**src/rtl/prince_pkg.sv**
```systemverilog
// prince_pkg: round constants, state type and the SR^-1 / M' linear-layer functions
// shared by the masked PRINCE inverse linear stage.
package prince_pkg;
  localparam int SHARE_W = 64;
  localparam int NRC = 5;
  localparam logic [SHARE_W-1:0] RC [NRC] = '{
    64'h7ef84f78fd955cb1,
    64'h85840851f1ac43aa,
    64'hc882d32f25323c54,
    64'h64a51195e0e3610d,
    64'hd3b5a399ca0c2399
  };
  typedef enum logic {IDLE, RUN} state_t;
  // nibble 0 is bits [63:60]; output nibble j takes input nibble 13*j mod 16
  function automatic logic [SHARE_W-1:0] sr_inv(input logic [SHARE_W-1:0] x);
    logic [SHARE_W-1:0] r;
    r = '0;
    for (int j = 0; j < 16; j++) r[63-4*j -: 4] = x[63-4*((13*j)%16) -: 4];
    return r;
  endfunction
  // block-circulant 4x4 of M0..M3, where Mk drops nibble bit k (bit 0 = nibble MSB)
  function automatic logic [15:0] m_hat(input logic [15:0] x, input int off);
    logic [15:0] r;
    r = '0;
    for (int i = 0; i < 4; i++)
      for (int j = 0; j < 4; j++)
        r[15-4*i -: 4] = r[15-4*i -: 4] ^ (x[15-4*j -: 4] & ~(4'b1000 >> ((i + j + off) % 4)));
    return r;
  endfunction
  function automatic logic [15:0] m_hat0(input logic [15:0] x);
    return m_hat(x, 0);
  endfunction
  function automatic logic [15:0] m_hat1(input logic [15:0] x);
    return m_hat(x, 1);
  endfunction
  function automatic logic [SHARE_W-1:0] m_prime(input logic [SHARE_W-1:0] x);
    return {m_hat0(x[63:48]), m_hat1(x[47:32]), m_hat1(x[31:16]), m_hat0(x[15:0])};
  endfunction
endpackage

```
**src/rtl/prince_lin_share.sv**
```systemverilog
// prince_lin_share: combinational SR^-1 followed by M' on a single 64-bit share.
module prince_lin_share
  import prince_pkg::*;
(
  input  logic [SHARE_W-1:0] din,
  output logic [SHARE_W-1:0] dout
);
  assign dout = m_prime(sr_inv(din));
endmodule

```
**src/rtl/prince_inv_lin_stage.sv**
```systemverilog
// prince_inv_lin_stage: registered 3-share masked linear stage of a PRINCE inverse round,
// injecting k1^RC into share 0 and sequencing RC6..RC10 with a round counter.
module prince_inv_lin_stage
  import prince_pkg::*;
#(
  parameter int NSHARES = 3,
  parameter int NROUNDS = 5
) (
  input  logic                       clk,
  input  logic                       rst_n,
  input  logic                       in_valid,
  output logic                       in_ready,
  input  logic                       in_first,
  input  logic [SHARE_W-1:0]         k1,
  input  logic [SHARE_W*NSHARES-1:0] din,
  output logic                       out_valid,
  input  logic                       out_ready,
  output logic                       out_last,
  output logic [SHARE_W*NSHARES-1:0] dout,
  output logic                       seq_err
);
  localparam int RW = NROUNDS > 1 ? $clog2(NROUNDS) : 1;
  localparam logic [RW-1:0] LAST = RW'(NROUNDS - 1);
  state_t state, state_nx;
  logic [RW-1:0] rnd, rnd_nx, idx;
  logic accept, last_nx, err_nx;
  logic [SHARE_W*NSHARES-1:0] t, u;
  assign in_ready = !out_valid || out_ready;
  assign accept = in_valid && in_ready;
  assign idx = in_first ? '0 : rnd;
  always_comb begin
    state_nx = state;
    rnd_nx = rnd;
    last_nx = 1'b0;
    err_nx = 1'b0;
    if (accept && (in_first || state == RUN)) begin
      last_nx = idx == LAST;
      state_nx = last_nx ? IDLE : RUN;
      rnd_nx = last_nx ? '0 : idx + RW'(1);
    end else if (accept) begin
      err_nx = 1'b1;
    end
  end
  // only share 0 ever sees the key and round constant
  always_comb begin
    t = din;
    t[SHARE_W-1:0] = din[SHARE_W-1:0] ^ k1 ^ RC[idx];
  end
  for (genvar s = 0; s < NSHARES; s++) begin : g_share
    prince_lin_share u_share (
      .din (t[SHARE_W*s +: SHARE_W]),
      .dout(u[SHARE_W*s +: SHARE_W])
    );
  end
  always_ff @(posedge clk) begin
    if (!rst_n) begin
      state <= IDLE;
      rnd <= '0;
      out_valid <= 1'b0;
      out_last <= 1'b0;
      dout <= '0;
      seq_err <= 1'b0;
    end else begin
      state <= state_nx;
      rnd <= rnd_nx;
      seq_err <= seq_err | err_nx;
      if (accept) begin
        out_valid <= 1'b1;
        out_last <= last_nx;
        dout <= u;
      end else if (out_ready) begin
        out_valid <= 1'b0;
      end
    end
  end
endmodule

```
**config.mk**
```make
export PLATFORM = asap7
export DESIGN_NAME = prince_inv_lin_stage
export DESIGN_NICKNAME = d
export VERILOG_FILES = /design/src/rtl/prince_pkg.sv /design/src/rtl/prince_lin_share.sv /design/src/rtl/prince_inv_lin_stage.sv
export SDC_FILE = /design/constraint.sdc
export NUM_CORES = 1
export LEC_CHECK = 0
export BUFFER_PORTS_ARGS = -buffer_cell BUFx2_ASAP7_75t_R
export CAP_MARGIN = 20
export CELL_PAD_IN_SITES_DETAIL_PLACEMENT = 2
export CELL_PAD_IN_SITES_GLOBAL_PLACEMENT = 2
export CORE_MARGIN = 2.5
export CORE_UTILIZATION = 34
export CORNER = TC
export CTS_BUF_LIST = BUFx4_ASAP7_75t_R
export CTS_CLUSTER_DIAMETER = 20
export CTS_CLUSTER_SIZE = 40
export DETAILED_ROUTE_END_ITERATION = 12
export PLACE_DENSITY = 0.87
export SYNTH_ARGS = -nofsm -noshare
export SYNTH_HDL_FRONTEND = slang
export SYNTH_SLANG_ARGS = --single-unit
```
**constraint.sdc**
```tcl
# times in ps, capacitances in fF
create_clock -name clk -period 390 [get_ports clk]
set_clock_uncertainty 10 [all_clocks]
set_input_delay 39 -clock clk [delete_from_list [all_inputs] [get_ports clk]]
set_output_delay 39 -clock clk [all_outputs]
set_load 5 [all_outputs]
```
==> summary.md, run 1 <==
| Metric | Value |
|---|---|
| Status | `complete, no violations` |
| I/O pins | `457` |
| HP Class | `input port to register` |
| # fillers | `roughly 3400` |
| Static Leak | `0.197 µW` |
| Final period utilization | `a little under 90%` |
| First-pass GRT wire length | `around 9600 µm` |
| Die area | `819 µm²` |
| Switching power share of the total | `36.6%` |
| Final nets | `2214` |
| Routability congestion estimate | `0.567` |
| CTS Buf Count | `17` |
| WP data arrival | `413 ps` |
| CP startpoint kind | `register` |
| Most common cell after layout, fill and taps aside | `BUFx2` |
| Drc violations | `0` |
| Slowest-stage cell, CP | `DFFHQNx1` |
| Insertion delay to the later sink of the worst-skew pair | `87 ps` |
| Clk buf depth | `2` |
| TritonCTS clock tree | `done` |
| Synth Cell Area | `190 µm²` |
| Die W | `28.6 µm` |
| Clk pwr share | `17.6%` |
| Routed WL per cell | `3.13 µm` |
| CTS sink cnt | `~200` |
| Vias | `14500` |
| Starting density of the core | `34.7%` |
| Drt total wl | `approximately 6700 µm` |
| Xor/xnor share of the synthesized area | `32.8%` |
| Adder-Cell Fraction of Synth Area | `0%` |
| Register area | `about 58 µm²` |
| Final Cell Area | `238 µm²` |
| Pre-antenna DRT Iters | `4` |
| Slew HR | `38.5%` |
| Die Y | `28.6 µm` |
| PwrDens | `slightly above 8000 mW/mm²` |
| Post-synthesis compound-gate area fraction | `15.0%` |
| Max_cap viols | `0` |
| Ys Warns | `1` |
| # diodes | `0` |
| CP Max Fanout | `11` |
| Slew Limit Fails | `0` |
| Largest family of logic cells by synthesized area | `XOR/XNOR gates` |
| CP Capture Type | `register` |
| Net Sw Power | `between 700 and 800 µW` |
| Syn-to-layout area delta | `25.4%` |
| Commonest cells after routing, fill and taps aside | `BUFx2, INVx1, DFFHQNx1, XNOR2x2, XOR2x2` |
| DR iter-0 viols | `approximately 240` |
| Dpl cell area | `224 µm²` |
| Post-Synthesis Cells | `1401` |
| Multi-input logic area | `116 µm²` |
| Worst slew pin tran | `197 ps` |
| Top achievable clock speed | `approximately 2900 MHz` |
| Syn Area/Cell | `0.135 µm²` |
| Placed Cells | `1973` |
| Post-layout min period | `349 ps` |
| Grt ovf | `0` |
| Peak VDD IR | `roughly 0.0021 V` |
| Slowest stage delay, CP | `~100 ps` |
| Combinational power share | `45.7%` |
| # port buffers | `456` |
| Data required, critical path | `455 ps` |
| Yosys cell types | `34` |
| Sequential power share | `36.7%` |
| Pin count of the biggest net entering global routing | `87` |
| RSZ-0062 raised after global routing | `no` |
| Simple-gate share of the synthesized area | `13.4%` |
| H-Tree Depth | `4` |
| Vias in the first global route | `14900` |
| Setup CP Type | `register to register` |
| Core box area | `547 µm²` |
| Clock transition at path regs | `between 30 and 40 ps` |
| Final ANT Viol Nets | `0` |
| Root Driver | `BUFx4` |
| Dpl hpwl | `5010 µm` |
| Register area share after synthesis | `30.6%` |
| CP Cell Sequence | `INVx1, OR4x1, XNOR2x2, XNOR2x1, XNOR2x1, OA21x2` |
| Finish-stage setup viols | `0` |
| Via density per instance | `roughly 6.8` |
| Ratio of cells with drive above 1 in the final layout | `61.0%` |
| TNS Setup | `0 ps` |
| Non-Filler Instances | `2138` |
| Internal power | `1230 µW` |
| Crit path top cell by count | `XNOR2x1` |
| Final-report hold violation count | `0` |
| Total GRT Usage | `9.63%` |
| Num rows | `86` |
| CTS resizes | `0` |
| Yosys reg bits | `199` |
| Synthesized Nets | `1662` |
-- worst paths after layout --
kind	from	end	slack [ps]	cells after the start
setup / recovery	rnd[1]$_SDFFE_PN0P_	dout[62]$_SDFFE_PN0P_	41	6
hold / removal	k1[44]	dout[44]$_SDFFE_PN0P_	10	5
setup reg to reg	rnd[1]$_SDFFE_PN0P_	dout[62]$_SDFFE_PN0P_	41	6
hold reg to reg	dout[55]$_SDFFE_PN0P_	dout[55]$_SDFFE_PN0P_	54	2
-- per-stage QoR --
step           worst slack (ps)  total power [µW]  util (%)  hold slack, ps
2_1_floorplan              92.9              1390         -            51.3
3_3_place_gp               56.7              1580      41.0            53.3
3_5_place_dp               46.5              1600      41.0            53.4
4_1_cts                    43.7              1950      43.5            1.43
5_1_grt                    34.4              2010      43.5           0.123
6_report                   41.4              1940      43.5            9.89
-- synth_stat cells (all sizes together) --
cell / instances / area share, %
XNOR2: 228 / 20
INV: 211 / 4.9
DFFHQN: 199 / 31
XOR2: 155 / 13
OA211: 142 / 8.7
NAND2: 140 / 6.5
BUF: 77 / 3.3
OA21: 49 / 2.6
AND3: 42 / 1.9
AO21: 33 / 1.5
OR3: 31 / 1.4
AND2: 21 / 0.97
OAI21: 14 / 0.86
OR2: 11 / 0.51
AND4: 10 / 0.54
NOR2: 7 / 0.32
NOR3: 7 / 0.59
AO221: 5 / 0.38
NAND3: 5 / 0.42
AOI211: 4 / 0.37
AOI21: 4 / 0.25
OR4: 4 / 0.22
AO31: 1 / 0.12
OAI22: 1 / 0.077
-- state kept, by name (all words and copies together) (netlist names) --
name / cells
dout: 192
rnd: 3
out_last: 1
out_valid: 1
seq_err: 1
state: 1
-- per-layer routing --
| layer | vias to the layer above | routed length, µm | GRT usage, % |
|---|---|---|---|
| M1 | 5474 | - | - |
| M3 | 855 | 3200 | 19.9 |
| M5 | 2 | 421 | 3.81 |
| M4 | 307 | 835 | 6.27 |
| M2 | 7851 | 2240 | 17.1 |
| M6 | 0 | 0 | 0 |
| M7 | - | 0 | 0 |
-- critical path: cells and delay by family (launching register included) --
family	cells	cell delay [ps]
DFF	1	100
AOI/OAI and AO/OA	1	24
xor gates and xnor gates	3	102
and+or+nand+nor	1	61
buffers and inverters	1	39
-- power by group through the flow --
stage,Clock [µW],Combinational [µW],Sequential (µW)
after floorplan,0,661,733
after global routing,368,925,714
after detailed placement,0,860,736
after global placement,0,849,735
after CTS,348,887,711
final,342,887,711
-- timing repair --
action                                 in CTS  in global routing
endpoints found under the hold margin     135                  1
setup buffers                               0                  0
hold buffers                              132                  1
-- final cells by class --
type | instances | share of cell area, %
multi-input cells | 914 | 48.8
flip-flops and latches | 199 | 24.4
repair buffers | 610 | 19.1
inverters | 211 | 3.93
well taps | 172 | 2.11
clock inverters | 13 | 0.852
clock buffers | 19 | 0.815
-- kinds of logic after synthesis --
| logic type | Yosys count |
|---|---|
| AO/OA/AOI/OAI | 253 |
| XOR/XNOR | 383 |
| buffers and inverters | 288 |
| flip-flops | 199 |
| AND/OR/NAND/NOR | 278 |
Power figures use the tool's default switching activity.
==> inputs of run 2 (changes only) <==
--- a/config.mk
+++ b/config.mk
@@ -12,11 +12,11 @@
 export CORE_MARGIN = 2.5
 export CORE_UTILIZATION = 34
 export CORNER = TC
-export CTS_BUF_LIST = BUFx4_ASAP7_75t_R
 export CTS_CLUSTER_DIAMETER = 20
 export CTS_CLUSTER_SIZE = 40
 export DETAILED_ROUTE_END_ITERATION = 12
 export PLACE_DENSITY = 0.87
+export RECOVER_POWER = 25
 export SYNTH_ARGS = -nofsm -noshare
 export SYNTH_HDL_FRONTEND = slang
 export SYNTH_SLANG_ARGS = --single-unit
==> run 2 against run 1 <==
First-iteration DRC count fell by 25%. Count of clock-buffer cells in the layout up 5. Hold slack lost 2.4 ps. Cell area shrank 2.1%. Clock power increased by 90%.
==> summary.md, run 2 (synthesis gave the netlist of run 1 again) <==
| Metric | Value |
|---|---|
| Max reg flops | `192` |
| Clock transition at path regs | `about 17 ps` |
| First-pass GRT wire length | `8630 µm` |
| Num rows | `between 80 and 90` |
| Non-Filler Instances | `2007` |
| Pre-antenna DRT Iters | `4` |
| Final-report hold violation count | `0` |
| CP Max Fanout | `11` |
| CTS sink cnt | `199` |
| WP data arrival | `402 ps` |
| Internal power | `between 1000 and 1500 µW` |
| Dpl hpwl | `roughly 5000 µm` |
| Ratio of cells with drive above 1 in the final layout | `58.3%` |
| H-Tree Depth | `4` |
| R2R Path Start | `rnd[1]$_SDFFE_PN0P_` |
| Top reg by flops | `dout` |
| Grt ovf | `0` |
| Dpl cell area | `224 µm²` |
| # diodes | `0` |
| Reg2Reg Capture Point | `dout[62]$_SDFFE_PN0P_` |
| Vias | `13700` |
| Finish-stage setup viols | `0` |
| M3 wire len | `2700 µm` |
| Slew Limit Fails | `0` |
| Final nets | `around 2100` |
| Switching power share of the total | `32.7%` |
| RSZ-0062 raised after global routing | `no` |
| Sequential power share | `around 32%` |
| M2 Routed Length | `2040 µm` |
| Die Y | `28.6 µm` |
| Post CTS Setup Buffer Count | `0` |
| Die area | `around 820 µm²` |
| Static Leak | `between 0.15 and 0.2 µW` |
| Total GRT Usage | `8.70%` |
| Drc violations | `0` |
| Combinational power share | `38.5%` |
| Die W | `28.6 µm` |
| Net Sw Power | `726 µW` |
| Final Cell Area | `between 200 and 250 µm²` |
| CTS Buf Count | `17` |
| Core box area | `547 µm²` |
| # port buffers | `approximately 460` |
| R2R Setup Slk | `between 40 and 50 ps` |
| Clk pwr share | `29.2%` |
| Most common cell after layout, fill and taps aside | `BUFx2` |
| Worst Min Path Start | `din[94]` |
| Insertion delay to the later sink of the worst-skew pair | `83 ps` |
| CP startpoint kind | `register` |
| PwrDens | `9540 mW/mm²` |
| WHS Path Cells | `4` |
| Core Util, Final | `between 40% and 50%` |
| HP Class | `input port to register` |
| Drt total wl | `6040 µm` |
| Largest regs | `dout (192), rnd (3)` |
| Post-layout min period | `342 ps` |
| Routed wl M4 | `823 µm` |
| Placed Cells | `1973` |
| I/O pins | `457` |
| Vias in the first global route | `~14000` |
| Routability congestion estimate | `0.567` |
| Worst hold endpoint | `dout[86]$_SDFFE_PN0P_` |
| Data required, critical path | `450 ps` |
| Max_cap viols | `0` |
| Clk buf depth | `2` |
| Routed WL per cell | `3.01 µm` |
| Syn-to-layout area delta | `22.7%` |
| Via density per instance | `6.84` |
| Final ANT Viol Nets | `0` |
| Setup CP Type | `register to register` |
| Status | `complete, no violations` |
| CP Capture Type | `register` |
| Slew HR | `41.0%` |
| Reg2reg path depth | `6` |
| TNS Setup | `0 ps` |
| Worst slew pin tran | `189 ps` |
| Root Driver | `BUFx8` |
| Pin count of the biggest net entering global routing | `87` |
| DR iter-0 viols | `177` |
| Top achievable clock speed | `roughly 2900 MHz` |
| Final period utilization | `roughly 88%` |
| Peak VDD IR | `0.00413 V` |
| Starting density of the core | `34.7%` |
| Commonest cells after routing, fill and taps aside | `BUFx2, INVx1, DFFHQNx1, XNOR2x2, XOR2x2` |
| TritonCTS clock tree | `done` |
[run 2: cell count changes in the layout (fill, tap and decap cells not counted), sizes merged]
cell	change
BUF	-126
INV	-5
[run 2: metal layers]
metal | track usage, % | part of all wire [%] | vias to the layer above
M5 | 4.39 | 7.9 | 6
M6 | 0 | 0 | 2
M3 | 16.8 | 45 | 780
M1 | - | - | 5216
M7 | 0 | 0 | -
M2 | 15.5 | 34 | 7404
M4 | 6.21 | 14 | 310
[run 2: worst max path at each step]
| stage | start | endpoint | slack (ps) | depth (start not counted) |
|---|---|---|---|---|
| after detailed placement | rnd[1]$_SDFFE_PN0P_ | dout[62]$_SDFFE_PN0P_ | 47 | 6 |
| after global placement | rnd[1]$_SDFFE_PN0P_ | dout[62]$_SDFFE_PN0P_ | 57 | 6 |
| final | rnd[1]$_SDFFE_PN0P_ | dout[62]$_SDFFE_PN0P_ | 48 | 6 |
| after global routing | rnd[1]$_SDFFE_PN0P_ | dout[29]$_SDFFE_PN0P_ | 37 | 6 |
| after floorplan | rnd[0]$_SDFFE_PN0P_ | dout[63]$_SDFFE_PN0P_ | 93 | 7 |
| after CTS | rnd[1]$_SDFFE_PN0P_ | dout[62]$_SDFFE_PN0P_ | 48 | 6 |
[run 2: area by class of cell]
type	count	area, µm²
Fill cell	3345	314
Multi-Input combinational cell	914	116
Sequential cell	199	58.0
Timing Repair Buffer	479	35.9
Inverter	211	9.35
Clock buffer	24	6.77
Tap cell	172	5.02
Clock inverter	8	1.68
[run 2: timing repair]
| item | in CTS | in global routing |
|---|---|---|
| endpoints found under the hold margin | 5 | 0 |
| hold buffers | 2 | 0 |
| resized for setup | 0 | 0 |
[run 2: worst max-delay path, stage by stage (launching register included)]
cell	delay (ps)
DFFHQNx1	95
INVx1	39
OR4x1	60
XNOR2x2	41
XNOR2x1	30
XNOR2x1	30
OA21x2	23
[run 2: per-stage QoR]
step | hold WS, ps | total power, µW | setup WS, ps
4_1_cts | 1.60 | 2240 | 48.3
6_report | 7.49 | 2220 | 48.2
3_5_place_dp | 53.4 | 1600 | 46.5
5_1_grt | 1.76 | 2290 | 36.7
2_1_floorplan | 51.3 | 1390 | 92.9
3_3_place_gp | 53.3 | 1580 | 56.7
[run 2: power by group through the flow]
stage,registers [µW],logic (µW),clock network [µW]
after floorplan,733,661,0
after global placement,735,849,0
after detailed placement,736,860,0
after CTS,719,864,659
after global routing,719,892,678
final,718,854,649
==> inputs of run 3 (changes only) <==
--- a/config.mk
+++ b/config.mk
@@ -9,6 +9,7 @@
 export CAP_MARGIN = 20
 export CELL_PAD_IN_SITES_DETAIL_PLACEMENT = 2
 export CELL_PAD_IN_SITES_GLOBAL_PLACEMENT = 2
+export CORE_ASPECT_RATIO = 1.5
 export CORE_MARGIN = 2.5
 export CORE_UTILIZATION = 34
 export CORNER = TC
==> constraint.sdc (replaced) <==
# times in ps, capacitances in fF
create_clock -name clk -period 370 [get_ports clk]
set_clock_uncertainty 10 [all_clocks]
set_input_delay 37 -clock clk [delete_from_list [all_inputs] [get_ports clk]]
set_output_delay 37 -clock clk [all_outputs]
set_load 5 [all_outputs]
==> run 3 against run 2 <==
Via count fell by 0.88%. Hold slack got worse by 1.1 ps. Cell area rose by 0.93%. Total power rose by 7.9%. Global-route usage rose by 0.16 points. Core utilization rose by 0.12 points. Wire length rose by 2.4%. Sequential cell count did not move. Worst setup slack got worse by 28 ps. Register-to-register slack got worse by 28 ps. First-iteration DRC count rose by 25%. Critical path type unchanged.
==> summary.md, run 3 (synthesis gave the netlist of run 1 again) <==
| Metric | Value |
|---|---|
| PwrDens | `10200 mW/mm²` |
| Peak VDD IR | `0.00381 V` |
| Max_cap viols | `0` |
| RSZ-0062 raised after global routing | `no` |
| CP Capture Type | `register` |
| # port buffers | `456` |
| Most common cell after layout, fill and taps aside | `BUFx2` |
| HP Class | `input port to register` |
| Dpl cell area | `226 µm²` |
| Max reg flops | `192` |
| Finish-stage setup viols | `0` |
| Vias | `around 14000` |
| H-Tree Depth | `4` |
| First-pass GRT wire length | `8810 µm` |
| TritonCTS clock tree | `done` |
| Starting density of the core | `34.5%` |
| I/O pins | `457` |
| Core box area | `550 µm²` |
| TNS Setup | `0 ps` |
| # fillers | `3331` |
| Pre-antenna DRT Iters | `4` |
| Pin count of the biggest net entering global routing | `63` |
| Post-route setup slack | `just over 20 ps` |
| Largest regs | `dout (192), rnd (3)` |
| Die area | `between 800 and 900 µm²` |
| Routed WL per cell | `3.02 µm` |
| Data required, critical path | `approximately 430 ps` |
| Final period utilization | `94.5%` |
| Placed Cells | `slightly above 2000` |
| CTS Buf Count | `17` |
| Worst slew pin tran | `246 ps` |
| Power, Total | `2400 µW` |
| # diodes | `0` |
| Top reg by flops | `dout` |
| Setup CP Type | `register to register` |
| Vias in the first global route | `14000` |
| Dpl ws | `between 6 and 7 ps` |
| DR iter-0 viols | `221` |
| Dpl hpwl | `5120 µm` |
| CTS sink cnt | `199` |
| M2 usage | `14.5%` |
| Ratio of cells with drive above 1 in the final layout | `58.4%` |
| Top achievable clock speed | `2860 MHz` |
| Final-report hold violation count | `0` |
| Status | `complete, no violations` |
| Drt total wl | `about 6000 µm` |
| Die W | `24.3 µm` |
| Clk buf depth | `2` |
| Routability congestion estimate | `~0.56` |
| Via density per instance | `6.63` |
| Num rows | `106` |
| Root Driver | `BUFx8` |
| M4 usage | `6.27%` |
| Grt ovf | `0` |
| GR peak layer | `M3` |
| Final Cell Area | `about 230 µm²` |
| Die Y | `33.9 µm` |
| Clock transition at path regs | `17 ps` |
| Commonest cells after routing, fill and taps aside | `BUFx2, INVx1, DFFHQNx1, XNOR2x2, XOR2x2` |
| GR Util M3 | `18.1%` |
| Insertion delay to the later sink of the worst-skew pair | `83 ps` |
| Slew HR | `23.2%` |
| Non-Filler Instances | `2050` |
| WP data arrival | `around 410 ps` |
| CP startpoint kind | `register` |
| Final nets | `2086` |
| Post-layout min period | `350 ps` |
| Final ANT Viol Nets | `0` |
| CP Max Fanout | `6` |
| Syn-to-layout area delta | `23.9%` |
| Slew Limit Fails | `0` |
| Drc violations | `0` |
| Static Leak | `between 0.15 and 0.2 µW` |
| Total GRT Usage | `8.86%` |
## run 3: area by class of cell
| class | instances | area, µm² | share of cell area, % |
|---|---|---|---|
| clock inverter | 9 | 1.85 | 0.788 |
| timing repair buffer | 482 | 36.1 | 15.4 |
| clock buffer | 23 | 7.38 | 3.14 |
| multi-input combinational | 914 | 116 | 49.4 |
| inverter | 211 | 9.35 | 3.98 |
| sequential | 199 | 58.0 | 24.7 |
| tap | 212 | 6.18 | 2.63 |
## run 3: repair_timing
item | in CTS | in global routing
hold buffers | 1 | 0
hold endpoints to repair | 1 | 0
gates resized for setup | 0 | 1
setup endpoints to repair | 0 | 6
setup buffers | 0 | 0
## run 3: per-stage QoR
| stage | util (%) | hold slack [ps] |
|---|---|---|
| 6_report | 42.7 | 6.41 |
| 5_1_grt | 42.7 | 1.37 |
| 4_1_cts | 42.7 | 0.602 |
| 3_5_place_dp | 41.0 | 53.8 |
| 3_3_place_gp | 41.0 | 52.8 |
| 2_1_floorplan | - | 50.7 |
## run 3: final timing paths
| path | start | to | depth (start not counted) | slack, ps |
|---|---|---|---|---|
| min | out_ready | out_valid$_SDFFE_PN0P_ | 4 | 6 |
| min reg2reg | dout[10]$_SDFFE_PN0P_ | dout[10]$_SDFFE_PN0P_ | 2 | 54 |
| max | rnd[2]$_SDFFE_PN0P_ | dout[13]$_SDFFE_PN0P_ | 7 | 20 |
| max reg2reg | rnd[2]$_SDFFE_PN0P_ | dout[13]$_SDFFE_PN0P_ | 7 | 20 |
## run 3: worst max-delay path, stage by stage (launching register included)
cell	delay (ps)
DFFHQNx1	89
BUFx3	39
AO21x1	48
XNOR2x2	53
XNOR2x1	24
XNOR2x1	26
AO21x1	21
AND2x2	20
## run 3: per-layer routing
| layer | share of wire [%] | routed length [µm] | vias to the layer above |
|---|---|---|---|
| M4 | 14 | 841 | 229 |
| M7 | 0 | 0 | - |
| M3 | 47 | 2930 | 772 |
| M1 | - | - | 5227 |
| M5 | 8.1 | 500 | 3 |
| M2 | 31 | 1910 | 7366 |
| M6 | 0.15 | 9 | 0 |
## run 3: power breakdown
group | internal [µW] | switching (µW)
clock | 447 | 293
sequential | 735 | 22.1
combinational | 441 | 460
